===== src/rtl/instr_load_ctrl.sv =====
// Program-load controller: packs a byte stream little-endian into 32-bit words,
// writes them to instruction memory and holds the CPU in reset until settled.

module instr_load_lane (
  input  logic       clk_i,
  input  logic       rst_i,
  input  logic       we,
  input  logic [7:0] d,
  output logic [7:0] q
);
  always_ff @(posedge clk_i or posedge rst_i)
    if (rst_i)   q <= '0;
    else if (we) q <= d;
endmodule

module instr_load_ctrl #(
  parameter int ADDR_W         = 8,
  parameter int RELEASE_CYCLES = 4
) (
  input  logic              clk_i,
  input  logic              rst_i,
  input  logic              load_start_i,
  input  logic              load_done_i,
  input  logic              byte_valid_i,
  input  logic [7:0]        byte_i,
  output logic              imem_wr_en_o,
  output logic [ADDR_W-1:0] imem_addr_o,
  output logic [31:0]       imem_wr_data_o,
  output logic              cpu_rst_o,
  output logic              busy_o,
  output logic              err_o,
  output logic [ADDR_W:0]   word_count_o
);
  localparam int NUM_LANES = 4;
  localparam int CNT_W     = $clog2(RELEASE_CYCLES + 1);
  localparam logic [ADDR_W:0]  MAX_WORDS = {1'b1, {ADDR_W{1'b0}}};
  localparam logic [CNT_W-1:0] REL_INIT  = CNT_W'(RELEASE_CYCLES);

  typedef enum logic [1:0] {IDLE, LOAD, RELEASE, ERROR} state_t;

  state_t                    state_q, state_d;
  logic [CNT_W-1:0]          cnt_q, cnt_d;
  logic [1:0]                lane_q, lane_d;
  logic [ADDR_W-1:0]         addr_q, addr_d;
  logic [ADDR_W:0]           count_d;
  logic                      wr_en_d;
  logic [ADDR_W-1:0]         wr_addr_d;
  logic [31:0]               wr_data_d;
  logic [NUM_LANES-1:0]      lane_we;
  logic [NUM_LANES-1:0][7:0] pack, word;

  // The completing byte bypasses its lane register so the word can be written
  // on the very next cycle.
  for (genvar g = 0; g < NUM_LANES; g++) begin : g_lane
    instr_load_lane u_lane (
      .clk_i (clk_i),
      .rst_i (rst_i),
      .we    (lane_we[g]),
      .d     (byte_i),
      .q     (pack[g])
    );
    assign word[g] = (lane_q == 2'(g)) ? byte_i : pack[g];
  end

  always_comb begin
    state_d   = state_q;
    cnt_d     = cnt_q;
    lane_d    = lane_q;
    addr_d    = addr_q;
    count_d   = word_count_o;
    wr_en_d   = 1'b0;
    wr_addr_d = imem_addr_o;
    wr_data_d = imem_wr_data_o;
    lane_we   = '0;
    if (load_start_i) begin
      state_d = LOAD;
      lane_d  = '0;
      addr_d  = '0;
      count_d = '0;
    end else begin
      unique case (state_q)
        RELEASE: begin
          cnt_d = cnt_q - 1'b1;
          if (cnt_q == CNT_W'(1)) state_d = IDLE;
        end
        LOAD: begin
          if (byte_valid_i && word_count_o == MAX_WORDS) begin
            state_d = ERROR;
          end else begin
            if (byte_valid_i) begin
              lane_we[lane_q] = 1'b1;
              lane_d          = lane_q + 1'b1;
              if (lane_q == 2'd3) begin
                wr_en_d   = 1'b1;
                wr_addr_d = addr_q;
                wr_data_d = word;
                addr_d    = addr_q + 1'b1;
                count_d   = word_count_o + 1'b1;
              end
            end
            // Lane check sees the byte accepted in this same cycle.
            if (load_done_i) begin
              state_d = (lane_d == 2'd0) ? RELEASE : ERROR;
              cnt_d   = REL_INIT;
            end
          end
        end
        default: ;
      endcase
    end
  end

  always_ff @(posedge clk_i or posedge rst_i) begin
    if (rst_i) begin
      state_q        <= RELEASE;
      cnt_q          <= REL_INIT;
      lane_q         <= '0;
      addr_q         <= '0;
      imem_wr_en_o   <= 1'b0;
      imem_addr_o    <= '0;
      imem_wr_data_o <= '0;
      word_count_o   <= '0;
      cpu_rst_o      <= 1'b1;
      busy_o         <= 1'b1;
      err_o          <= 1'b0;
    end else begin
      state_q        <= state_d;
      cnt_q          <= cnt_d;
      lane_q         <= lane_d;
      addr_q         <= addr_d;
      imem_wr_en_o   <= wr_en_d;
      imem_addr_o    <= wr_addr_d;
      imem_wr_data_o <= wr_data_d;
      word_count_o   <= count_d;
      cpu_rst_o      <= (state_d != IDLE);
      busy_o         <= (state_d != IDLE);
      err_o          <= (state_d == ERROR);
    end
  end
endmodule


===== config.mk =====
export PLATFORM = ihp-sg13g2
export DESIGN_NAME = instr_load_ctrl
export DESIGN_NICKNAME = d
export VERILOG_FILES = /design/src/rtl/instr_load_ctrl.sv
export SDC_FILE = /design/constraint.sdc
export NUM_CORES = 1
export LEC_CHECK = 0
export BUFFER_PORTS_ARGS = -buffer_cell sg13g2_buf_2
export CAP_MARGIN = 20
export CORE_MARGIN = 20
export CORE_UTILIZATION = 38
export CTS_CLUSTER_SIZE = 5
export DETAILED_ROUTE_END_ITERATION = 16
export GPL_ROUTABILITY_DRIVEN = 0
export GPL_TIMING_DRIVEN = 0
export SYNTH_ARGS = -nofsm -noshare
export SYNTH_HDL_FRONTEND = slang
export SYNTH_HIERARCHICAL = 1
export SYNTH_SLANG_ARGS = --single-unit

===== constraint.sdc =====
create_clock -name clk_i -period 4.03 [get_ports clk_i]
set_input_delay 0 -clock clk_i [delete_from_list [all_inputs] [get_ports clk_i]]
set_output_delay 0 -clock clk_i [all_outputs]
set_load 0.01 [all_outputs]

==> results of run 1 <==
critical path: stages, from the launching register on:
cell,delay [ns]
dfrbpq_1,0.18
buf_8,0.07
buf_1,0.16
and4_1,0.21
buf_8,0.09
nand2_2,0.13
nor3_2,0.35
buf_8,0.17
buf_1,0.24
mux2_1,0.22
worst min path at each step:
| stage | startpoint | endpoint | cells after the start |
|---|---|---|---|
| after floorplan | byte_i[0] | g_lane[0].u_lane/q[0]$_DFFE_PP0P_ | 1 |
| after CTS | load_start_i | lane_q[0]$_DFFE_PP0P_ | 3 |
| after detailed placement | err_o$_DFF_PP0_ | err_o | 1 |
| final | load_start_i | lane_q[0]$_DFFE_PP0P_ | 3 |
| after global placement | err_o$_DFF_PP0_ | err_o | 1 |
| after global routing | load_start_i | lane_q[0]$_DFFE_PP0P_ | 3 |
Yosys cell counts, types with 6 or more instances:
library cell / n / area (sq um)
a21oi_1: 13 / 118
buf_1: 13 / 94.3
buf_8: 6 / 142
dfrbpq_1: 91 / 4460
inv_1: 10 / 54.4
mux2_1: 92 / 1670
nand2_1: 7 / 50.8
nand3_1: 7 / 63.5
nor2_1: 16 / 116
nor2b_1: 6 / 54.4
nor3_1: 6 / 54.4
nor4_1: 6 / 65.3
o21ai_1: 17 / 154
or3_1: 11 / 140
kinds of logic (layout without fill, tap and decap cells):
family / Yosys count / after routing / share of synthesized area
muxes: 92 / 92 / 0.216
xor gates and xnor gates: 7 / 7 / 0.0131
AOI/OAI and AO/OA: 33 / 33 / 0.0399
buffers and inverters: 32 / 154 / 0.0552
DFF: 91 / 91 / 0.577
and+or+nand+nor: 79 / 79 / 0.0991
routing by layer:
metal / GRT usage / vias up / routed length, um
Metal1: - / 1501 / -
Metal5: 0 / - / 0
Metal4: 0 / 0 / 231
Metal3: 0.0980 / 37 / 6620
Metal2: 0.137 / 1281 / 7110
timing repair:
item | 4_1_cts | 5_1_grt
hold endpoints to repair | 33 | 0
hold buffers | 9 | 0
setup buffers | 0 | 0
resized for setup | 0 | 0
layout by cell type, fill, tap and decap left out, types with 7 or more instances in the layout:
| cell | instances |
|---|---|
| a21oi_1 | 13 |
| buf_1 | 40 |
| buf_16 | 19 |
| buf_2 | 64 |
| buf_8 | 7 |
| dfrbpq_1 | 91 |
| dlygate4sd3_1 | 9 |
| inv_1 | 15 |
| mux2_1 | 92 |
| nand2_1 | 7 |
| nand3_1 | 7 |
| nor2_1 | 16 |
| o21ai_1 | 17 |
| or3_1 | 11 |
final cells by class:
cell class              instances  area (sq um)  share of cell area
flip-flops and latches         91          4460               0.473
multi-input cells             211          2840               0.302
repair buffers                100           924              0.0979
clock buffers                  17           749              0.0795
plain buffers                  22           372              0.0394
inverters                      10          54.4             0.00577
clock inverters                 5          27.2             0.00289
per-stage QoR:
stage / cells / total power, W / instance area, sq um / utilization
final: 456 / 0.00248 / 9430 / 0.475
after global routing: 456 / 0.00255 / 9430 / 0.475
after CTS: 456 / 0.00250 / 9430 / 0.475
after detailed placement: 425 / 0.00161 / 8510 / 0.428
after global placement: 398 / 0.00160 / 8310 / 0.418
after floorplan: 334 / 0.00155 / 7730 / -
flip-flops by register name (all words and copies together) (netlist names):
signal,cells
err_o,1
imem_addr_o,8
lane_q,2
imem_wr_en_o,1
addr_q,8
g_lane.u_lane/q,24
imem_wr_data_o,32
cnt_q,3
word_count_o,9
busy_o,1
state_q,2
where the power goes:
group          total, W  switching, W  internal, W
registers       0.00140     0.0000382      0.00136
clock network  0.000874      0.000276     0.000597
logic          0.000205     0.0000818     0.000123
==> results.yml, run 1 <==
run_status:
  status: "finished with violations"
  violations: "fanout limit"
critical_path:
  required_ns: 4.21
  critical_path_class: "register to register"
  rr_endpoint: "imem_wr_data_o[28]$_DFFE_PP0P_"
  critPathArrivalTime_ns: 2.11
  critical_path.max_fanout: 8
  ff2ff_path_depth: 9
  r2r_start: "lane_q[0]$_DFFE_PP0P_"
  r2r_setup_slack_ns: 2.10
  start_kind: "register"
  crit_start: "lane_q[0]$_DFFE_PP0P_"
  endpoint_kind: "register"
  cp-endpoint: "imem_wr_data_o[28]$_DFFE_PP0P_"
floorplan:
  die_h_um: 183
  start_util: 0.389
  dieWidth_um: 183
  die-area_sq_um: 33400
  n_tap_cell: 0
  pin_count: 66
  placementRows: 37
  core_sq_um: 19900
clocking:
  clockRootBuffer: "buf_8"
  cts_max_level: 4
  clk-insertion-delay-late_ns: 0.30
  cts_tree: "built"
  clock-sinks: 91
  clockBufferDepth: 2
  clk_pin_slew_ns: 0.03
  numCtsBuffers: 17
pwr:
  ir_drop_mv: 7.95
  leakagePower_nw: 723
  powerDensity_nw_per_um2: 262
sta:
  slew_violations: 0
  skew_ns: 0.00943
  setup_tns_ns: 0
  setup_viol: 0
  worstMarginPinSlew_ns: 0.380
  relSlewSlack: 0.848
  fmax_ghz: 0.518
  fin_ws_ns: 2.10
  whs_ns: 0.0642
  finalHoldViolations: 0
  min_period_ns: 1.93
  rsz0062_at_grt: "no"
  drv_fanout: 1
  period_share: 0.479
global_route:
  grt.total_usage: 0.0577
  antenna_found_initial: 0
  grt_max_degree: 17
  grt_pass1_wl_um: 21600
  grt_overflow_total: 0
  grt_pass1_vias: 3134
route:
  avgViaCountPerCell: 6.18
  drc: 0
  num_vias: 2819
  firstDrtPassIters: 4
  routed_wirelength_um: 14000
  ant_nets: 0
  first_iter_violations: 99
  wl_per_cell_um: 30.6
layout:
  nNetsFinal: 466
  drive_gt1_frac: 0.202
  diodes: 0
  n_fill_cell: 1117
  area_growth_pct: 22.0
placement:
  portBuffers: 64
  dp_hpwl_um: 10500
  dp_slack_ns: 2.06
yosys:
  synth_fp_nets: 347
  ys.flop_type: "dfrbpq_1"
  yosysSeqAreaShare: 0.577
  ys_seq_elements: 91
  synth_cells: 334
  synth_area_sq_um: 7730
  yosys_warnings: 6
  syn_avg_cell_area_sq_um: 23.1
  yosysUniqueCellTypes: 27
worst_hold_path:
  min_path_type: "primary input to register"
flow_run:
  cap_violations: 0
Note: power is estimated with default switching activity, not from simulation.
==> inputs of run 2 (changes only) <==
clock period = 1.7 ns   (was 4.03 ns; I/O delays follow)
==> results.yml, run 2 (same netlist as run 1, synthesis figures left out) <==
sta:
  period_share: 0.924
  relSlewSlack: 0.860
  min_period_ns: 1.57
  finalHoldViolations: 0
  worstMarginPinSlew_ns: 0.351
  rsz0062_at_grt: "no"
  fmax_ghz: 0.636
  slew_violations: 0
  setup_viol: 0
  skew_ns: 0.00893
  drv_fanout: 1
floorplan:
  core_sq_um: 19900
  start_util: 0.389
  pin_count: 66
  n_tap_cell: 0
  placementRows: 37
  die_h_um: 183
  dieWidth_um: 183
  die-area_sq_um: 33400
global_route:
  grt_overflow_total: 0
  grt.total_usage: 0.0576
  grt_pass1_vias: 3131
  antenna_found_initial: 0
  grt_max_degree: 17
  grt_pass1_wl_um: 21500
route:
  drc: 0
  wl_per_cell_um: 30.5
  ant_nets: 0
  avgViaCountPerCell: 6.18
  firstDrtPassIters: 4
  first_iter_violations: 94
  routed_wirelength_um: 13900
  num_vias: 2825
layout:
  largest_reg_flops: 32
  layout_commonest_cell: "mux2_1"
  nNetsFinal: 467
  drive_gt1_frac: 0.214
  top_regs: "imem_wr_data_o (32), g_lane.u_lane/q (24), word_count_o (9)"
  diodes: 0
  multi_input_area_sq_um: 2840
  top_register: "imem_wr_data_o"
  register_area_sq_um: 4460
  area_growth_pct: 22.4
  final_util: 0.476
  n_fill_cell: 1120
  mostFrequentLayoutCells: "92 x mux2_1, 91 x dfrbpq_1, 69 x buf_2"
pwr:
  powerDensity_nw_per_um2: 620
  leakagePower_nw: 721
  power_w: 0.00587
  ir_drop_mv: 5.36
clocking:
  cts_tree: "built"
  clk-insertion-delay-late_ns: 0.30
  clockBufferDepth: 2
  clockRootBuffer: "buf_8"
  clk_pin_slew_ns: 0.03
  numCtsBuffers: 17
  clock-sinks: 91
  cts_max_level: 4
critical_path:
  start_kind: "register"
  critical_path_class: "register to register"
  critical_path.max_fanout: 8
  ff2ff_path_depth: 10
  required_ns: 1.87
  endpoint_kind: "register"
  critPathArrivalTime_ns: 1.75
worst_hold_path:
  min_path_type: "primary input to register"
  hold-path-cell-count: 3
run_status:
  violations: "fanout limit"
  status: "finished with violations"
placement:
  portBuffers: 64
  dp_hpwl_um: 10500
flow_run:
  cap_violations: 0
## run 2: cell types whose count changed in the layout (fill, tap and decap cells not counted)
cell	change
buf_1	-5
buf_2	+5
buf_8	+1
## run 2: where the power goes
part | switching (W) | total (W) | internal [W]
Combinational | 0.000194 | 0.000486 | 0.000292
Clock | 0.000653 | 0.00207 | 0.00142
Sequential | 0.0000907 | 0.00331 | 0.00322
## run 2: cell type report
cell class | instances | share of cell area
repair buffers | 101 | 0.101
inverters | 10 | 0.00575
clock inverters | 5 | 0.00288
clock buffers | 17 | 0.0792
multi-input cells | 211 | 0.301
plain buffers | 22 | 0.0393
flip-flops and latches | 91 | 0.471
## run 2: routing by layer
| layer | routed length (um) | GRT usage | vias to the layer above |
|---|---|---|---|
| Metal4 | 296 | 0 | 0 |
| Metal5 | 0 | 0 | - |
| Metal1 | - | - | 1499 |
| Metal3 | 6600 | 0.0980 | 40 |
| Metal2 | 7040 | 0.137 | 1286 |
## run 2: through the flow
stage / setup WS, ns / hold WS, ns / instances / area [sq um] / setup TNS, ns
detailed placement: -0.267 / 0.231 / 425 / 8510 / -7.38
finish: 0.129 / 0.0638 / 457 / 9460 / 0
CTS: 0.0612 / 0.0610 / 457 / 9460 / 0
global route: 0.0478 / 0.0985 / 457 / 9460 / 0
global placement: -0.249 / 0.233 / 398 / 8310 / -15.36
floorplan: 0.321 / 0.129 / 334 / 7730 / 0
## run 2: worst paths after layout
path	end	slack, ns	startpoint
max in group asynchronous	addr_q[7]$_DFFE_PP0P_	1.05	rst_i
min	lane_q[0]$_DFFE_PP0P_	0.06	load_start_i
min reg2reg	imem_wr_data_o[15]$_DFFE_PP0P_	0.31	imem_wr_data_o[15]$_DFFE_PP0P_
max	imem_wr_data_o[26]$_DFFE_PP0P_	0.13	lane_q[0]$_DFFE_PP0P_
min in group asynchronous	g_lane[2].u_lane/q[0]$_DFFE_PP0P_	0.13	rst_i
max reg2reg	imem_wr_data_o[26]$_DFFE_PP0P_	0.13	lane_q[0]$_DFFE_PP0P_
## run 2: critical path, stage by stage, from the launching register on
cell      delay (ns)
dfrbpq_1        0.18
buf_8           0.07
buf_2           0.11
and4_1          0.19
buf_8           0.09
nand2_2         0.12
nor3_2          0.14
buf_8           0.12
buf_8           0.08
buf_2           0.16
mux2_1          0.19
## run 2: what timing repair did
action                                 CTS  global route
pin swaps                                1             0
hold buffers                             9             0
setup buffers                            1             0
endpoints found under the hold margin   33             0
gates resized for setup                  4             1
setup endpoints to repair               32            16
==> inputs of run 3 (changes only) <==
PLACE_DENSITY = 0.59   (was unset)
==> results.yml, run 3 (same netlist as run 1, synthesis figures left out) <==
layout:
  layout_commonest_cell: "mux2_1"
  top_regs: "imem_wr_data_o (32), g_lane.u_lane/q (24), word_count_o (9)"
  diodes: 0
  n_fill_cell: 1098
  drive_gt1_frac: 0.214
  final_area_sq_um: 9470
  area_growth_pct: 22.5
  largest_reg_flops: 32
  stdcell_count: 458
  mostFrequentLayoutCells: "92 x mux2_1, 91 x dfrbpq_1, 69 x buf_2"
  register_area_sq_um: 4460
  multi_input_area_sq_um: 2840
  nNetsFinal: 468
  top_register: "imem_wr_data_o"
route:
  first_iter_violations: 129
  wl_per_cell_um: 31.5
  routed_wirelength_um: 14400
  firstDrtPassIters: 4
  drc: 0
  avgViaCountPerCell: 6.32
  ant_nets: 0
  num_vias: 2893
flow_run:
  cap_violations: 0
placement:
  dp_hpwl_um: 10800
  postPlaceCellArea_sq_um: 8510
  portBuffers: 64
  place_inst: 426
  dp_slack_ns: -0.247
sta:
  setup_tns_ns: 0
  relSlewSlack: 0.858
  skew_ns: 0.0125
  rsz0062_at_grt: "no"
  min_period_ns: 1.58
  fmax_ghz: 0.633
  whs_ns: 0.0538
  worstMarginPinSlew_ns: 0.356
  slew_violations: 0
  drv_fanout: 1
  finalHoldViolations: 0
  fin_ws_ns: 0.121
  setup_viol: 0
  period_share: 0.929
clocking:
  cts_max_level: 4
  cts_tree: "built"
  clk-insertion-delay-late_ns: 0.30
  clockBufferDepth: 2
  numCtsBuffers: 17
  clk_pin_slew_ns: 0.03
  clockRootBuffer: "buf_8"
  clock-sinks: 91
global_route:
  grt_max_degree: 17
  grt_overflow_total: 0
  antenna_found_initial: 0
  grt_pass1_vias: 3182
  grt.total_usage: 0.0604
  grt_pass1_wl_um: 22400
pwr:
  powerDensity_nw_per_um2: 621
  leakagePower_nw: 724
  ir_drop_mv: 10.9
critical_path:
  crit_family: "buffers and inverters"
  cp_num_buf_inv: 6
  critical_path_class: "register to register"
  critPathArrivalTime_ns: 1.75
  cpPeakStageDelay_ns: 0.19
  endpoint_kind: "register"
  required_ns: 1.87
  cp_slowest_cell: "dfrbpq_1"
  path_cells: "buf_8 -> buf_2 -> and4_1 -> buf_8 -> nand2_2 -> nor3_2 -> buf_8 -> buf_8 -> buf_2 -> mux2_1"
  path_common_cell: "buf_8"
  critical_path.max_fanout: 8
  start_kind: "register"
floorplan:
  core_sq_um: 19900
  placementRows: 37
  dieWidth_um: 183
  start_util: 0.389
  pin_count: 66
  die-area_sq_um: 33400
  die_h_um: 183
  n_tap_cell: 0
run_status:
  status: "finished with violations"
  violations: "fanout limit"
worst_hold_path:
  min_path_type: "primary input to register"
==> run 3: cell count changes in the layout (fill, tap and decap cells not counted), sizes merged <==
cell  delta
buf      +1
==> run 3: tightest hold or removal path: cells and delay by family <==
family	cells	cell delay (ns)
buffers and inverters	2	0.26
AO/OA/AOI/OAI	1	0.04
==> run 3: power by group <==
part	switching, W	internal (W)
combinational	0.000200	0.000292
sequential	0.0000914	0.00322
clock	0.000663	0.00142
total	0.000954	0.00493
==> run 3: path summary, 6_finish.rpt <==
path	startpoint	end	slack, ns	depth (start not counted)
min in group asynchronous	rst_i	g_lane[0].u_lane/q[0]$_DFFE_PP0P_	0.14	2
hold / removal	load_start_i	lane_q[0]$_DFFE_PP0P_	0.05	3
hold reg to reg	imem_wr_data_o[17]$_DFFE_PP0P_	imem_wr_data_o[17]$_DFFE_PP0P_	0.31	1
setup / recovery	lane_q[0]$_DFFE_PP0P_	imem_addr_o[6]$_DFFE_PP0P_	0.12	10
setup reg to reg	lane_q[0]$_DFFE_PP0P_	imem_addr_o[6]$_DFFE_PP0P_	0.12	10
max in group asynchronous	rst_i	imem_wr_data_o[15]$_DFFE_PP0P_	0.93	6
==> run 3: stage by stage <==
step	power, W	utilization
floorplan	0.00367	-
global placement	0.00379	0.418
detailed placement	0.00382	0.428
CTS	0.00592	0.476
global route	0.00606	0.477
finish	0.00588	0.477
==> run 3: final cells by class <==
| cell class | instances | share of cell area |
|---|---|---|
| plain buffers | 22 | 0.0393 |
| clock buffers | 17 | 0.0791 |
| clock inverters | 5 | 0.00287 |
| inverters | 10 | 0.00575 |
| multi-input cells | 211 | 0.300 |
| flip-flops and latches | 91 | 0.471 |
| repair buffers | 102 | 0.102 |
==> run 3: what timing repair did <==
action                                 CTS  global route
hold buffers                             9             0
resized for setup                        4             1
endpoints found under the hold margin   34             0
cloned                                   0             0
setup buffers                            1             0
pin swaps                                1             0
setup endpoints to repair               32            31
==> run 3: routing by layer <==
metal | vias to the layer above | routed length (um) | GRT usage
Metal1 | 1508 | - | -
Metal4 | 2 | 283 | 0
Metal2 | 1328 | 7430 | 0.145
Metal3 | 55 | 6710 | 0.101
Metal5 | - | 8 | 0
